**src/rtl/color_channel_ctrl.sv**
```systemverilog
// Shares one rotary-encoder count between three 8-bit colour channels (red, green, blue).
// A debounced push button rotates the active channel; encoder deltas are scaled and saturated.
module color_channel_ctrl #(
    parameter int unsigned STEP     = 4,
    parameter int unsigned DEBOUNCE = 250000,
    parameter logic [7:0]  INIT     = 8'd0
) (
    input  logic       clk,
    input  logic       reset,
    input  logic [7:0] enc_value,
    input  logic       btn,
    output logic [7:0] red,
    output logic [7:0] green,
    output logic [7:0] blue,
    output logic [1:0] sel,
    output logic       changed
);

    localparam int unsigned      CNT_W   = $clog2(DEBOUNCE);
    localparam logic [CNT_W-1:0] CNT_MAX = CNT_W'(DEBOUNCE - 1);

    typedef enum logic [1:0] {
        SEL_R = 2'd0,
        SEL_G = 2'd1,
        SEL_B = 2'd2
    } sel_state_e;

    logic             r_sync1;
    logic             r_sync2;
    logic             r_db_level;
    logic [CNT_W-1:0] r_db_cnt;
    logic [1:0]       r_fill;
    logic             r_armed;

    sel_state_e       r_state;
    sel_state_e       w_state_next;
    logic             w_sel_adv;

    logic [7:0]       r_red;
    logic [7:0]       r_green;
    logic [7:0]       r_blue;
    logic [7:0]       r_last;
    logic             r_changed;

    logic             w_db_diff;
    logic             w_db_accept;
    logic             w_sync_valid;
    logic             w_press;

    logic [7:0]       w_delta;
    logic             w_delta_nz;
    logic [7:0]       w_cur;
    logic [7:0]       w_new;
    logic             w_ch_write;
    logic signed [15:0] w_cur_s;
    logic signed [15:0] w_delta_s;
    logic signed [15:0] w_step_s;
    logic signed [15:0] w_sum;

    // Button synchronizer
    always_ff @(posedge clk or posedge reset) begin
        if (reset) begin
            r_sync1 <= 1'b0;
            r_sync2 <= 1'b0;
        end else begin
            r_sync1 <= btn;
            r_sync2 <= r_sync1;
        end
    end

    assign w_db_diff   = (r_sync2 != r_db_level);
    assign w_db_accept = w_db_diff && (r_db_cnt == CNT_MAX);

    always_ff @(posedge clk or posedge reset) begin
        if (reset) begin
            r_db_level <= 1'b0;
            r_db_cnt   <= '0;
        end else if (w_db_accept) begin
            r_db_level <= r_sync2;
            r_db_cnt   <= '0;
        end else if (w_db_diff) begin
            r_db_cnt   <= r_db_cnt + CNT_W'(1);
        end else begin
            r_db_cnt   <= '0;
        end
    end

    // Presses are only honoured once the button has been seen released after reset,
    // so a button held through reset release cannot advance the channel.
    assign w_sync_valid = (r_fill == 2'd2);

    always_ff @(posedge clk or posedge reset) begin
        if (reset) begin
            r_fill  <= 2'd0;
            r_armed <= 1'b0;
        end else begin
            if (!w_sync_valid) begin
                r_fill <= r_fill + 2'd1;
            end
            if (w_sync_valid && !r_sync2 && !r_db_level) begin
                r_armed <= 1'b1;
            end
        end
    end

    assign w_press = w_db_accept && r_sync2 && r_armed;

    // Channel select FSM
    always_ff @(posedge clk or posedge reset) begin
        if (reset) begin
            r_state <= SEL_R;
        end else begin
            r_state <= w_state_next;
        end
    end

    always_comb begin
        w_state_next = r_state;
        w_sel_adv    = 1'b0;
        if (w_press) begin
            w_sel_adv = 1'b1;
            unique case (r_state)
                SEL_R:   w_state_next = SEL_G;
                SEL_G:   w_state_next = SEL_B;
                SEL_B:   w_state_next = SEL_R;
                default: w_state_next = SEL_R;
            endcase
        end
    end

    // Encoder delta, scaled and saturated against the currently selected channel
    assign w_delta    = enc_value - r_last;
    assign w_delta_nz = |w_delta;

    always_comb begin
        w_cur = r_red;
        case (r_state)
            SEL_G:   w_cur = r_green;
            SEL_B:   w_cur = r_blue;
            default: w_cur = r_red;
        endcase
    end

    assign w_cur_s   = {8'd0, w_cur};
    assign w_delta_s = {{8{w_delta[7]}}, w_delta};
    assign w_step_s  = 16'(STEP);
    assign w_sum     = w_cur_s + w_delta_s * w_step_s;

    always_comb begin
        w_new = w_sum[7:0];
        if (w_sum < 16'sd0) begin
            w_new = 8'd0;
        end else if (w_sum > 16'sd255) begin
            w_new = 8'hFF;
        end
    end

    assign w_ch_write = w_delta_nz && (w_new != w_cur);

    always_ff @(posedge clk or posedge reset) begin
        if (reset) begin
            r_red     <= INIT;
            r_green   <= INIT;
            r_blue    <= INIT;
            r_last    <= 8'd0;
            r_changed <= 1'b0;
        end else begin
            r_last    <= enc_value;
            r_changed <= w_ch_write || w_sel_adv;
            if (w_ch_write) begin
                case (r_state)
                    SEL_G:   r_green <= w_new;
                    SEL_B:   r_blue  <= w_new;
                    default: r_red   <= w_new;
                endcase
            end
        end
    end

    assign red     = r_red;
    assign green   = r_green;
    assign blue    = r_blue;
    assign sel     = r_state;
    assign changed = r_changed;

    a_sel_legal : assert property (@(posedge clk) disable iff (reset) r_state != 2'd3);

endmodule

```
**config.mk**
```make
export PLATFORM = asap7
export DESIGN_NAME = color_channel_ctrl
export DESIGN_NICKNAME = d
export VERILOG_FILES = /design/src/rtl/color_channel_ctrl.sv
export SDC_FILE = /design/constraint.sdc
export NUM_CORES = 1
export LEC_CHECK = 0
export ABC_AREA = 0
export BUFFER_PORTS_ARGS = -buffer_cell BUFx2_ASAP7_75t_R
export CORE_ASPECT_RATIO = 1.75
export CORE_MARGIN = 1
export CORE_UTILIZATION = 45
export CORNER = BC
export CTS_CLUSTER_DIAMETER = 10
export CTS_CLUSTER_SIZE = 16
export DETAILED_ROUTE_END_ITERATION = 10
export PLACE_DENSITY = 0.67
export RECOVER_POWER = 100
export SYNTH_ARGS = -nofsm -noshare
export SYNTH_HDL_FRONTEND = slang
export SYNTH_SLANG_ARGS = --single-unit
```
**constraint.sdc**
```tcl
# times in ps, capacitances in fF
create_clock -name clk -period 430 [get_ports clk]
set_input_delay 86 -clock clk [delete_from_list [all_inputs] [get_ports clk]]
set_output_delay 86 -clock clk [all_outputs]
set_load 1 [all_outputs]
```
Word-level counts from Yosys, hierarchy flattened --
Index checks and enable logic that the tools add are counted.
Storage, ports and cells: output and inout port bits 27, ROM bits 0, bits of input ports 11, logic and storage cells 47, bits in registers 59, RAM bits 0, memories 0, latch bits 0
Cells by class: muxes and demuxes 7, bitwise gates (word level) 1, equality and inequality tests 6, magnitude comparators 2, add/sub/neg operators 4, reduce and logical (&&, ||, !) cells 15, shift-type cells 0, multiply operators 0, div/mod/pow operators 0
Operator list (number):
- 18-bit 2-to-1 mux | 2
- 18-bit by 1-bit adder with 18-bit output (second input constant) | 1
- 18-bit == test (second input constant) | 1
- 8-bit 2-to-1 mux | 2
- 8-bit case mux with 2 select lines | 1
- 9-bit by 10-bit adder with 11-bit output | 1
- 11-bit by 9-bit greater-than comparator with 1-bit output (second input constant) | 1
- 11-bit by 1-bit < comparator with 1-bit output (second input constant) | 1
- 8-bit != test | 1
- 8-bit OR reduction | 1
- 8-bit subtractor | 1
- 1-bit logical AND | 6
- 2-bit AND reduction | 3
- 2-bit == test (second input constant) | 2
- 2-bit case mux with 2 select lines | 1
- 2-bit by 1-bit adder with 2-bit output (second input constant) | 1
- 2-bit by 1-bit == test with 1-bit output (second input constant) | 1
- 1-bit logical NOT | 2
- 2-bit logical NOT | 1
- 2-bit OR reduction | 1
- 1-bit logical OR | 1
- 1-bit 2-to-1 mux | 1
- 1-bit != test | 1
- 1-bit inverter | 1

Depth between registers and ports, before layout --
Gate-level depths: netlist of the first run.
depth in word-level cells 9, depth in mapped cells 20, mapped depth without buffers 17

Worst setup path before layout of the first run --
No wires, ideal clock.
path type register to register, from register r_state[1] (netlist: sel[1]), to register r_blue[3] (netlist: blue[3]), cell stages (with the launch flop) 19, buffers on the path 5, path slack -22.8 ps, library setup time 14.7 ps, data required time 415.3 ps, arrival time 438.1 ps, period minus slack after synthesis 452.8 ps, cells stage by stage DFFASRHQNx1 -> BUFx3 -> BUFx2 -> BUFx2 -> NAND2x1 -> OA211x2 -> NOR2x1 -> FAx1 -> INVx1 -> AO221x1 -> BUFx3 -> AOI211x1 -> OR4x1 -> AO21x1 -> XOR2x2 -> AND5x2 -> BUFx6f -> OR3x1 -> OA21x2
On the way: longest elaborated chain between the ends 9, elaborated cells between the ends (all ways) 11, classes of those cells add/sub (1); order compare (2); eq/ne (3); mux (3); reduce/logical (2)
Ends and longest elaborated chain:
- start, declared | line 35 | sel_state_e r_state;
- start signal, assigned | line 113 | r_state <= w_state_next;
- 2-bit == test / 2-bit by 1-bit == test with 1-bit output (equally long branches) | line 137, 171
- 8-bit case mux with 2 select lines | line 137 | case (r_state)
- 9-bit by 10-bit adder with 11-bit output | line 147 | assign w_sum = w_cur_s + w_delta_s * w_step_s;
- 11-bit by 9-bit greater-than comparator with 1-bit output | line 153 | end else if (w_sum > 16'sd255) begin
- 8-bit 2-to-1 mux | line 153
- 8-bit 2-to-1 mux | line 151 | if (w_sum < 16'sd0) begin
- 8-bit != test | line 158 | assign w_ch_write = w_delta_nz && (w_new != w_cur);
- 1-bit logical AND | line 158
- 2-bit AND reduction (no line)
- end signal, assigned | line 173 | SEL_B: r_blue <= w_new;
- end, declared | line 41 | logic [7:0] r_blue;
Parallel ways exist; a longest one is shown, timed or not. A chain may end at the register's enable or synchronous reset.

Worst setup path after layout of the first run --
from register r_state[1] (netlist: sel[1]), to register r_blue[1] (netlist: blue[1])
The elaborated chain is that of the path after synthesis.

==> results.sh, run 1 <==
export IMPL_port_buffers=37
export IMPL_startpoint="sel[1]"
export IMPL_async_flop_share_pct=100.0
export IMPL_grt_usage_pct=8.571
export IMPL_syn_avg_cell_area_um2=0.1431
export IMPL_finish_utilization_pct=56.93
export IMPL_areaGrowthSynthToFinish_pct=23.31
export IMPL_io_pins=38
export IMPL_drt_iter0_drc=97
export IMPL_overflow=0
export IMPL_finalCritPeriodShare_pct=97.08
export IMPL_clkLatencyLatePin_ps=46
export IMPL_rows=55
export IMPL_dp_final_hpwl_um=971.2
export IMPL_skew_ps=2.726
export IMPL_yosysSeqAreaShare_pct=37.76
export IMPL_rsz0062_at_grt="false"
export IMPL_synth_seq_cells=59
export IMPL_grt_max_degree=60
export IMPL_max_freq_mhz=2395
export IMPL_m4_usage_pct=1.999
export IMPL_worstSetupPathDepth=18
export IMPL_ir_drop_mv=3.258
export IMPL_htreeDepth=3
export IMPL_gp_congestion=0.5876
export IMPL_period_needed_ps=417.5
export IMPL_dieHeight_um=17.18
export IMPL_layout_drive_gt1_share_pct=38.82
export IMPL_crit_family="simple AND/OR/NAND/NOR gates"
export IMPL_critPathKind="flip-flop to flip-flop"
export IMPL_ys_types=42
export IMPL_crit_slowest_cell="DFFASRHQNx1"
export IMPL_core_area_um2=128.3
export IMPL_crit_path_end_kind="flip-flop"
export IMPL_dp_slack_ps=-27.11
export IMPL_wl_um=1234
export IMPL_layoutNonFillerInstCount=669
export IMPL_yosys_warnings=1
export IMPL_via_per_inst=6.511
export IMPL_critPathMostFrequentCell="BUFx6f"
export IMPL_cts_sinks=59
export IMPL_cts_root_buf="BUFx4"
export IMPL_arrival_ps=449
export IMPL_cp_data_required_time_ps=462
export IMPL_finalPower_w=0.0009903
export IMPL_grt_busiest_layer="M3"
export IMPL_most_common_layout_cells="59 x DFFASRHQNx1, 59 x TIEHIx1, 43 x INVx1, 43 x BUFx2"
export IMPL_status="finished, final reports clean"
export IMPL_maxCapViolCount=0
export IMPL_drv_slew=0
export IMPL_final_nets=569
export IMPL_cp_endpoint="blue[1]"
export IMPL_hold_viol=0
export IMPL_relSlewSlack_pct=29.27
export IMPL_grt_m3_usage_pct=19.91
export IMPL_m2_usage_pct=16.24
export IMPL_syn_area_um2=59.24
export IMPL_synthFlopType="DFFASRHQNx1"
export IMPL_vias=4356
export IMPL_path_cells="BUFx6f > BUFx6f > NAND2x1 > OA211x2 > NOR2x2 > FAx1 > INVx1 > FAx1 > MAJx2 > AO221x1 > BUFx3 > OAI21x1 > AO21x1 > OR5x1 > AND5x2 > BUFx6f > NOR2x2 > OA21x2"
export IMPL_hold_class="flip-flop to flip-flop"
export IMPL_max_stage_delay_ps=43
export IMPL_die_area_um2=183.3
export IMPL_rrSetupSlack_ps=13
export IMPL_die_w_um=10.67
export IMPL_power_density_nw_per_um2=13560
export IMPL_clkTransAtPathRegs_ps=15
export IMPL_setup_violations=0
export IMPL_placedCellCount=653
export IMPL_cp_max_fo=13
export IMPL_ant_nets=0
export IMPL_worstMarginPinSlew_ps=226.3
export IMPL_grt_pass1_vias=4161
export IMPL_r2r_end="blue[1]"
export IMPL_rr_worst_depth=18
export IMPL_p_leak_nw=40.52
export IMPL_drt_pass1_iter_count=4
export IMPL_cts_inserted_buffers=9
export IMPL_clk_path_buf_depth=2
export IMPL_antenna_cells=0
export IMPL_startpoint_type="flip-flop"
export IMPL_syn_inst=414
export IMPL_cts_tree="done"
export IMPL_crit_buf_inv=5
export IMPL_avgRoutedWirePerCell_um=1.845
export IMPL_grt_pass1_wl_um=2005
export IMPL_initial_core_util_pct=46.17
export IMPL_r2r_start="sel[1]"
export IMPL_fin_ws_ps=12.54
export IMPL_route_detailed_drc=0
-- logic make-up (layout without fill, tap and decap cells) --
logic type | Yosys count | after routing | share of synthesized area, %
xor gates and xnor gates | 20 | 20 | 5.439
adders and majority gates | 7 | 7 | 1.920
DFF | 59 | 59 | 37.76
other | 1 | 59 | 0.07384
and+or+nand+nor | 159 | 159 | 25.72
AOI/OAI and AO/OA | 110 | 110 | 23.50
buffers and inverters | 58 | 145 | 5.587
-- flip-flops by register name, summed over array words and instances (netlist names) --
name,count
r_db_level,1
changed,1
r_last,8
r_sync2,1
red,8
green,8
r_fill,2
r_sync1,1
r_db_cnt,18
sel,2
r_armed,1
blue,8
-- worst min-delay path by stage --
stage,from,endpoint,slack [ps],cells after the start
6_report,r_sync1,r_sync2,32,1
5_1_grt,r_sync1,r_sync2,33,1
4_1_cts,r_sync1,r_sync2,32,1
3_5_place_dp,r_sync1,r_sync2,32,1
3_3_place_gp,r_sync1,r_sync2,31,1
2_1_floorplan,r_sync1,r_sync2,31,1
-- worst reg2reg max path, stage delays in order, from the launching register on --
cell	delay, ps
DFFASRHQNx1	43
BUFx6f	18
BUFx6f	18
NAND2x1	13
OA211x2	22
NOR2x2	12
FAx1	19
INVx1	16
FAx1	28
MAJx2	26
AO221x1	20
BUFx3	14
OAI21x1	13
AO21x1	20
OR5x1	33
AND5x2	25
BUFx6f	19
NOR2x2	22
OA21x2	23
-- metrics by stage --
stage	TNS [ps]	instance area [µm²]	hold WS [ps]
after floorplan	-132.0	61.86	30.83
after global placement	-525.0	70.93	31.20
after detailed placement	-612.0	70.93	31.62
after CTS	0	72.87	31.88
after global routing	0	73.05	33.02
final	0	73.05	31.67
-- power breakdown --
group          internal [W]  switching [W]  total [W]
Combinational      0.000304       0.000290   0.000594
Clock              0.000113      0.0000731   0.000186
Sequential         0.000194      0.0000166   0.000210
Total              0.000611       0.000380   0.000990
-- timing repair --
action / CTS / global route
endpoints found under the setup margin: 0 / 24
hold buffers: 0 / 0
setup buffers: 0 / 1
resized for setup: 0 / 3
-- Yosys cell counts (4+ instances only) --
cell | count | share of area (%)
AO31x2 | 4 | 1.6
NAND2x1 | 31 | 4.6
OR2x2 | 10 | 1.5
INVx1 | 43 | 3.2
OA21x2 | 30 | 5.2
BUFx2 | 7 | 0.86
DFFASRHQNx1 | 59 | 38
OA31x2 | 5 | 1.8
NOR2x1 | 14 | 2.1
OA22x2 | 4 | 0.98
AOI211x1 | 5 | 1.5
AND4x1 | 7 | 1.2
OA211x2 | 14 | 2.8
AO21x1 | 13 | 1.9
XOR2x2 | 10 | 2.7
NOR2x2 | 4 | 0.98
OR4x1 | 4 | 0.69
BUFx6f | 4 | 0.98
AOI21x1 | 13 | 2.6
AND2x2 | 13 | 1.9
OAI21x1 | 9 | 1.8
XNOR2x2 | 9 | 2.4
MAJx2 | 4 | 0.89
AO22x1 | 4 | 0.89
AO221x1 | 4 | 0.98
NOR3x1 | 4 | 1.1
NAND3x1 | 5 | 1.4
OR3x1 | 38 | 5.6
AND3x1 | 25 | 3.7
-- area by class of cell --
type | instances | area (µm²)
Inverter | 44 | 1.954
Tap cell | 110 | 3.208
Fill cell | 744 | 55.26
Sequential cell | 59 | 22.37
Multi-Input combinational cell | 296 | 33.67
Clock buffer | 15 | 1.939
Tie cell | 59 | 2.581
Timing Repair Buffer | 86 | 7.334
-- metal layers --
layer  up-vias  wire, µm
M7           -         0
M6           0         0
M5           0        48
M4          43        72
M3         201       723
M2        2443       389
M1        1669         -
(Power assumes the default switching activity.)
==> run 2: changes to the inputs <==
--- a/config.mk
+++ b/config.mk
@@ -14,8 +14,9 @@
 export CTS_CLUSTER_DIAMETER = 10
 export CTS_CLUSTER_SIZE = 16
 export DETAILED_ROUTE_END_ITERATION = 10
-export PLACE_DENSITY = 0.67
+export PLACE_DENSITY = 0.65
 export RECOVER_POWER = 100
+export REMOVE_ABC_BUFFERS = 1
 export SYNTH_ARGS = -nofsm -noshare
 export SYNTH_HDL_FRONTEND = slang
 export SYNTH_SLANG_ARGS = --single-unit
==> constraint.sdc (replaced) <==
# times in ps, capacitances in fF
create_clock -name clk -period 520 [get_ports clk]
set_input_delay 104 -clock clk [delete_from_list [all_inputs] [get_ports clk]]
set_output_delay 104 -clock clk [all_outputs]
set_load 1 [all_outputs]
==> run 2 against run 1 <==
Cell area is 6.4% lower. Via count is 5.3% lower. Worst setup slack better by 27 ps. First-iteration DRC count stayed put. Wire length is 2.8% lower. Combinational power is 30% lower. Sequential cell count stayed put. Sequential power is 17% lower.
==> results.sh, run 2 (synthesis results as in run 1) <==
export IMPL_status="finished, final reports clean"
export IMPL_die_area_um2=183.3
export IMPL_largest_reg_flops=18
export IMPL_cp_data_required_time_ps=551
export IMPL_final_setup_tns_ps=0
export IMPL_cp_endpoint="green[5]"
export IMPL_arrival_ps=512
export IMPL_finish_utilization_pct=53.31
export IMPL_top_register="r_db_cnt"
export IMPL_p_sw_w=0.0002979
export IMPL_grt_max_degree=60
export IMPL_route_detailed_drc=0
export IMPL_rrSetupSlack_ps=40
export IMPL_rr_worst_depth=14
export IMPL_hold_viol=0
export IMPL_dieHeight_um=17.18
export IMPL_cp_max_fo=28
export IMPL_hold_class="flip-flop to flip-flop"
export IMPL_max_freq_mhz=2082
export IMPL_placed_cell_area_um2=66.73
export IMPL_rsz0062_at_grt="false"
export IMPL_cts_sinks=59
export IMPL_relSlewSlack_pct=30.43
export IMPL_startpoint="sel[1]"
export IMPL_core_area_um2=128.3
export IMPL_drv_slew=0
export IMPL_grt_usage_pct=8.191
export IMPL_dp_final_hpwl_um=959.5
export IMPL_skew_ps=3.330
export IMPL_r2r_start="sel[1]"
export IMPL_antenna_cells=0
export IMPL_cts_root_buf="BUFx4"
export IMPL_ir_drop_mv=2.279
export IMPL_critPathKind="flip-flop to flip-flop"
export IMPL_postCtsHoldBufs=0
export IMPL_clkLatencyLatePin_ps=46
export IMPL_via_per_inst=6.611
export IMPL_htreeDepth=3
export IMPL_avgRoutedWirePerCell_um=1.921
export IMPL_drt_pass1_iter_count=4
export IMPL_final_nets=524
export IMPL_initial_core_util_pct=46.17
export IMPL_finalCritPeriodShare_pct=92.37
export IMPL_gp_congestion=0.5881
export IMPL_internal_power_w=0.0004288
export IMPL_finalPower_w=0.0007267
export IMPL_power_density_nw_per_um2=10630
export IMPL_die_w_um=10.67
export IMPL_rows=55
export IMPL_clk_path_buf_depth=2
export IMPL_most_common_layout_cells="59 x DFFASRHQNx1, 59 x TIEHIx1, 44 x INVx1"
export IMPL_cts_tree="done"
export IMPL_overflow=0
export IMPL_pwr_share_comb_pct=57.1
export IMPL_grt_pass1_vias=3943
export IMPL_port_buffers=37
export IMPL_hold_ws_ps=31.51
export IMPL_post_cts_repair_setup_buffers=0
export IMPL_p_leak_nw=35.72
export IMPL_cts_inserted_buffers=9
export IMPL_grt_pass1_wl_um=1910
export IMPL_worstMarginPinSlew_ps=222.6
export IMPL_startpoint_type="flip-flop"
export IMPL_layout_drive_gt1_share_pct=32.49
export IMPL_p_clk_share_pct=18.9
export IMPL_io_pins=38
export IMPL_areaGrowthSynthToFinish_pct=15.46
export IMPL_vias=4125
export IMPL_wl_um=1199
export IMPL_clkTransAtPathRegs_ps=15
export IMPL_period_needed_ps=480.3
export IMPL_drt_iter0_drc=97
export IMPL_setup_violations=0
export IMPL_p_sw_share_pct=41.00
export IMPL_r2r_end="green[5]"
export IMPL_power_frac_seq_pct=24.0
export IMPL_design_area_um2=68.39
export IMPL_cts_resized=0
export IMPL_maxCapViolCount=0
export IMPL_ant_nets=0
export IMPL_crit_path_end_kind="flip-flop"
run 2: worst min-delay path by stage:
stage | start | endpoint | slack (ps) | cells after the start
after global placement | r_sync1 | r_sync2 | 32 | 1
after detailed placement | r_sync1 | r_sync2 | 31 | 1
final | r_sync1 | r_sync2 | 32 | 1
after floorplan | r_sync1 | r_sync2 | 31 | 1
after global routing | r_sync1 | r_sync2 | 32 | 1
after CTS | r_sync1 | r_sync2 | 32 | 1
run 2: area by class of cell:
| cell class | instances | area (µm²) |
|---|---|---|
| clock inverter | 1 | 0.07290 |
| tie | 59 | 2.581 |
| tap | 110 | 3.208 |
| timing repair buffer | 41 | 3.076 |
| sequential | 59 | 22.37 |
| clock buffer | 14 | 1.648 |
| fill | 724 | 59.91 |
| multi-input combinational | 296 | 33.52 |
| inverter | 44 | 1.925 |
run 2: layer usage:
metal	track usage [%]	up-vias	wire length (µm)
M4	1.617	37	60
M7	0	-	0
M5	2.682	0	41
M2	15.07	2327	382
M3	19.75	182	713
M6	0	0	0
M1	-	1579	-
run 2: metrics by stage:
stage | setup WS (ps) | instances
floorplan | 38.97 | 458
global placement | 21.72 | 609
detailed placement | 19.28 | 609
CTS | 64.48 | 624
global route | 26.16 | 624
finish | 39.70 | 624
run 2: power by group through the flow:
stage | registers, W | logic [W] | clock network (W)
global placement | 0.000177 | 0.000412 | 0
CTS | 0.000174 | 0.000416 | 0.000138
global route | 0.000175 | 0.000432 | 0.000144
detailed placement | 0.000178 | 0.000414 | 0
finish | 0.000174 | 0.000415 | 0.000137
floorplan | 0.000175 | 0.000353 | 0
run 2: worst max-delay path: stages, from the launching register on:
cell and delay (ps):
DFFASRHQNx1 68, BUFx2 44, INVx1 34, AND3x1 30, OR3x1 25, FAx1 27, MAJx2 30, AO221x1 25
OA211x2 27, AO21x1 16, OR5x1 35, AND5x2 23, BUFx6f 21, NOR2x2 23, OA21x2 22
==> run 3: changes to the inputs <==
--- a/config.mk
+++ b/config.mk
@@ -5,7 +5,7 @@
 export SDC_FILE = /design/constraint.sdc
 export NUM_CORES = 1
 export LEC_CHECK = 0
-export ABC_AREA = 0
+export ABC_AREA = 1
 export BUFFER_PORTS_ARGS = -buffer_cell BUFx2_ASAP7_75t_R
 export CORE_ASPECT_RATIO = 1.75
 export CORE_MARGIN = 1
==> run 3 against run 2 <==
Sequential cell count stayed put. Register-to-register slack hardly changed. Synthesized area is 1.9% higher. Wire length hardly changed. Utilization is 0.30 points higher. Die area is 1.6% higher. Worst hold slack better by 0.31 ps. Sequential power is 4% lower. Largest power group unchanged. Highest routed layer unchanged. Via count is 1.4% lower. First-iteration DRC count is 49% lower.
==> results.sh, run 3 <==
export IMPL_status="finished, final reports clean"
export IMPL_syn_inst=465
export IMPL_ir_drop_mv=2.686
export IMPL_power_frac_seq_pct=21.1
export IMPL_io_pins=38
export IMPL_internal_power_w=0.0004151
export IMPL_drt_pass1_iter_count=4
export IMPL_yosys_top_cells_area="DFFASRHQNx1 37%, NAND2x1 16%, INVx1 5.9%"
export IMPL_setup_violations=0
export IMPL_hold_class="flip-flop to flip-flop"
export IMPL_syn_area_um2=60.38
export IMPL_yosysSeqAreaShare_pct=37.04
export IMPL_grt_pass1_vias=4074
export IMPL_overflow=0
export IMPL_placedCellCount=671
export IMPL_final_setup_tns_ps=0
export IMPL_grt_pass1_wl_um=1911
export IMPL_antenna_cells=0
export IMPL_cp_data_required_time_ps=553
export IMPL_drt_iter0_drc=49
export IMPL_areaGrowthSynthToFinish_pct=16.71
export IMPL_fill_cells=752
export IMPL_initial_core_util_pct=45.93
export IMPL_gp_congestion=0.5499
export IMPL_layout_commonest_cell="NAND2x1"
export IMPL_arrival_ps=513
export IMPL_synthFlopType="DFFASRHQNx1"
export IMPL_cts_tree="done"
export IMPL_ys_types=34
export IMPL_cts_resized=0
export IMPL_avgRoutedWirePerCell_um=1.747
export IMPL_max_freq_mhz=2082
export IMPL_layout_drive_gt1_share_pct=21.22
export IMPL_layoutNonFillerInstCount=687
export IMPL_crit_path_end_kind="flip-flop"
export IMPL_clkTransAtPathRegs_ps=17
export IMPL_async_flop_share_pct=100.0
export IMPL_hold_viol=0
export IMPL_via_per_inst=5.923
export IMPL_finalPower_w=0.0007927
export IMPL_clkLatencyLatePin_ps=47
export IMPL_rsz0062_at_grt="false"
export IMPL_synth_top_area_share_pct=37.04
export IMPL_worstMarginPinSlew_ps=215.4
export IMPL_relSlewSlack_pct=32.68
export IMPL_critPathKind="flip-flop to flip-flop"
export IMPL_cp_max_fo=8
export IMPL_route_detailed_drc=0
export IMPL_cts_sinks=59
export IMPL_top_register="r_db_cnt"
export IMPL_dp_final_hpwl_um=968.4
export IMPL_p_sw_share_pct=47.62
export IMPL_syn_avg_cell_area_um2=0.1298
export IMPL_yosys_warnings=1
export IMPL_synth_seq_cells=59
export IMPL_wl_um=1200
export IMPL_startpoint_type="flip-flop"
export IMPL_dieHeight_um=17.32
export IMPL_skew_ps=3.249
export IMPL_vias=4069
export IMPL_grt_max_degree=60
export IMPL_p_clk_share_pct=17.7
export IMPL_drv_slew=0
export IMPL_cts_inserted_buffers=9
export IMPL_final_nets=584
export IMPL_ant_nets=0
export IMPL_cts_root_buf="BUFx4"
export IMPL_p_sw_w=0.0003775
export IMPL_core_area_um2=131.5
export IMPL_period_needed_ps=480.3
export IMPL_p_leak_nw=35.98
export IMPL_most_common_layout_cells="113 x NAND2x1, 83 x INVx1, 59 x DFFASRHQNx1, 59 x TIEHIx1, 38 x BUFx2"
export IMPL_die_w_um=10.76
export IMPL_finalCritPeriodShare_pct=92.36
export IMPL_port_buffers=37
export IMPL_htreeDepth=3
export IMPL_postCtsHoldBufs=0
export IMPL_post_cts_repair_setup_buffers=0
export IMPL_grt_usage_pct=8.257
export IMPL_design_area_um2=70.47
export IMPL_synth_common_cells="112 x NAND2x1, 81 x INVx1, 59 x DFFASRHQNx1, 37 x NOR2x1, 21 x OAI21x1"
export IMPL_rows=56
export IMPL_synth_most_common_cell="NAND2x1"
export IMPL_placed_cell_area_um2=68.82
export IMPL_maxCapViolCount=0
export IMPL_power_density_nw_per_um2=11250
export IMPL_yosysTopAreaCell="DFFASRHQNx1"
export IMPL_largest_reg_flops=18
export IMPL_die_area_um2=186.3
export IMPL_pwr_share_comb_pct=61.3
export IMPL_clk_path_buf_depth=2
[run 3: layer usage]
layer,up-vias,global-route usage [%],routed length [µm]
M1,1600,-,-
M4,38,1.844,56
M7,-,0,0
M2,2284,13.58,347
M6,0,0,0
M3,147,21.26,759
M5,0,2.428,36
[run 3: worst max-delay path, cell delays in order (launching register included)]
cell and delay, ps:
DFFASRHQNx1 56, INVx1 18, NAND2x1 29, NAND2x2 21, INVx3 16, AO221x1 23, INVx1 20, FAx1 36
OAI21x1 19, AOI21x1 12, OAI21x1 9, OAI21x1 11, OAI21x1 12, OAI21x1 38, NAND2x2 19, AOI21x1 16
INVx1 13, AOI21x1 11, NAND2x1 14, OAI21x1 39, NAND2x1 13, NAND2x1 13
[run 3: final timing paths]
path | start | endpoint | slack [ps] | cells after the start
worst max-delay path | sel[0] | blue[5] | 40 | 21
worst min-delay path | r_sync1 | r_sync2 | 32 | 1
worst max register to register | sel[0] | blue[5] | 40 | 21
worst min register to register | r_sync1 | r_sync2 | 32 | 1
max in group asynchronous | reset | r_last[6] | 359 | 3
min in group asynchronous | reset | sel[0] | 108 | 3
[run 3: area by class of cell]
class / instances / area (µm²) / area share, %
Clock buffer: 11 / 1.327 / 1.883
Tap cell: 112 / 3.266 / 4.635
Inverter: 88 / 4.053 / 5.752
Clock inverter: 5 / 0.4228 / 0.6000
Sequential cell: 59 / 22.37 / 31.74
Tie cell: 59 / 2.581 / 3.662
Multi-Input combinational cell: 313 / 33.50 / 47.55
Timing Repair Buffer: 40 / 2.945 / 4.180
[run 3: per-stage QoR]
step | hold slack [ps] | utilization (%) | setup WS (ps)
after detailed placement | 32.29 | 52.35 | 33.31
after global placement | 31.50 | 52.35 | 37.46
after global routing | 33.30 | 53.60 | 21.20
after floorplan | 30.83 | - | 78.79
final | 31.83 | 53.60 | 39.74
after CTS | 32.54 | 53.68 | 51.48
[run 3: cell families after synthesis]
group,synth area share [%]
AND/OR/NAND/NOR,33.54
buffers and inverters,7.293
AO/OA/AOI/OAI,14.66
flip-flops,37.04
XOR/XNOR,6.375
adder cells (fa/ha/maj),1.014
other,0.07245
[run 3: power by group through the flow]
| stage | sequential, W | combinational (W) | clock [W] |
|---|---|---|---|
| 5_1_grt | 0.000168 | 0.000505 | 0.000147 |
| 4_1_cts | 0.000167 | 0.000487 | 0.000142 |
| 6_report | 0.000167 | 0.000486 | 0.000140 |
| 3_3_place_gp | 0.000170 | 0.000483 | 0 |
| 2_1_floorplan | 0.000169 | 0.000418 | 0 |
| 3_5_place_dp | 0.000171 | 0.000485 | 0 |
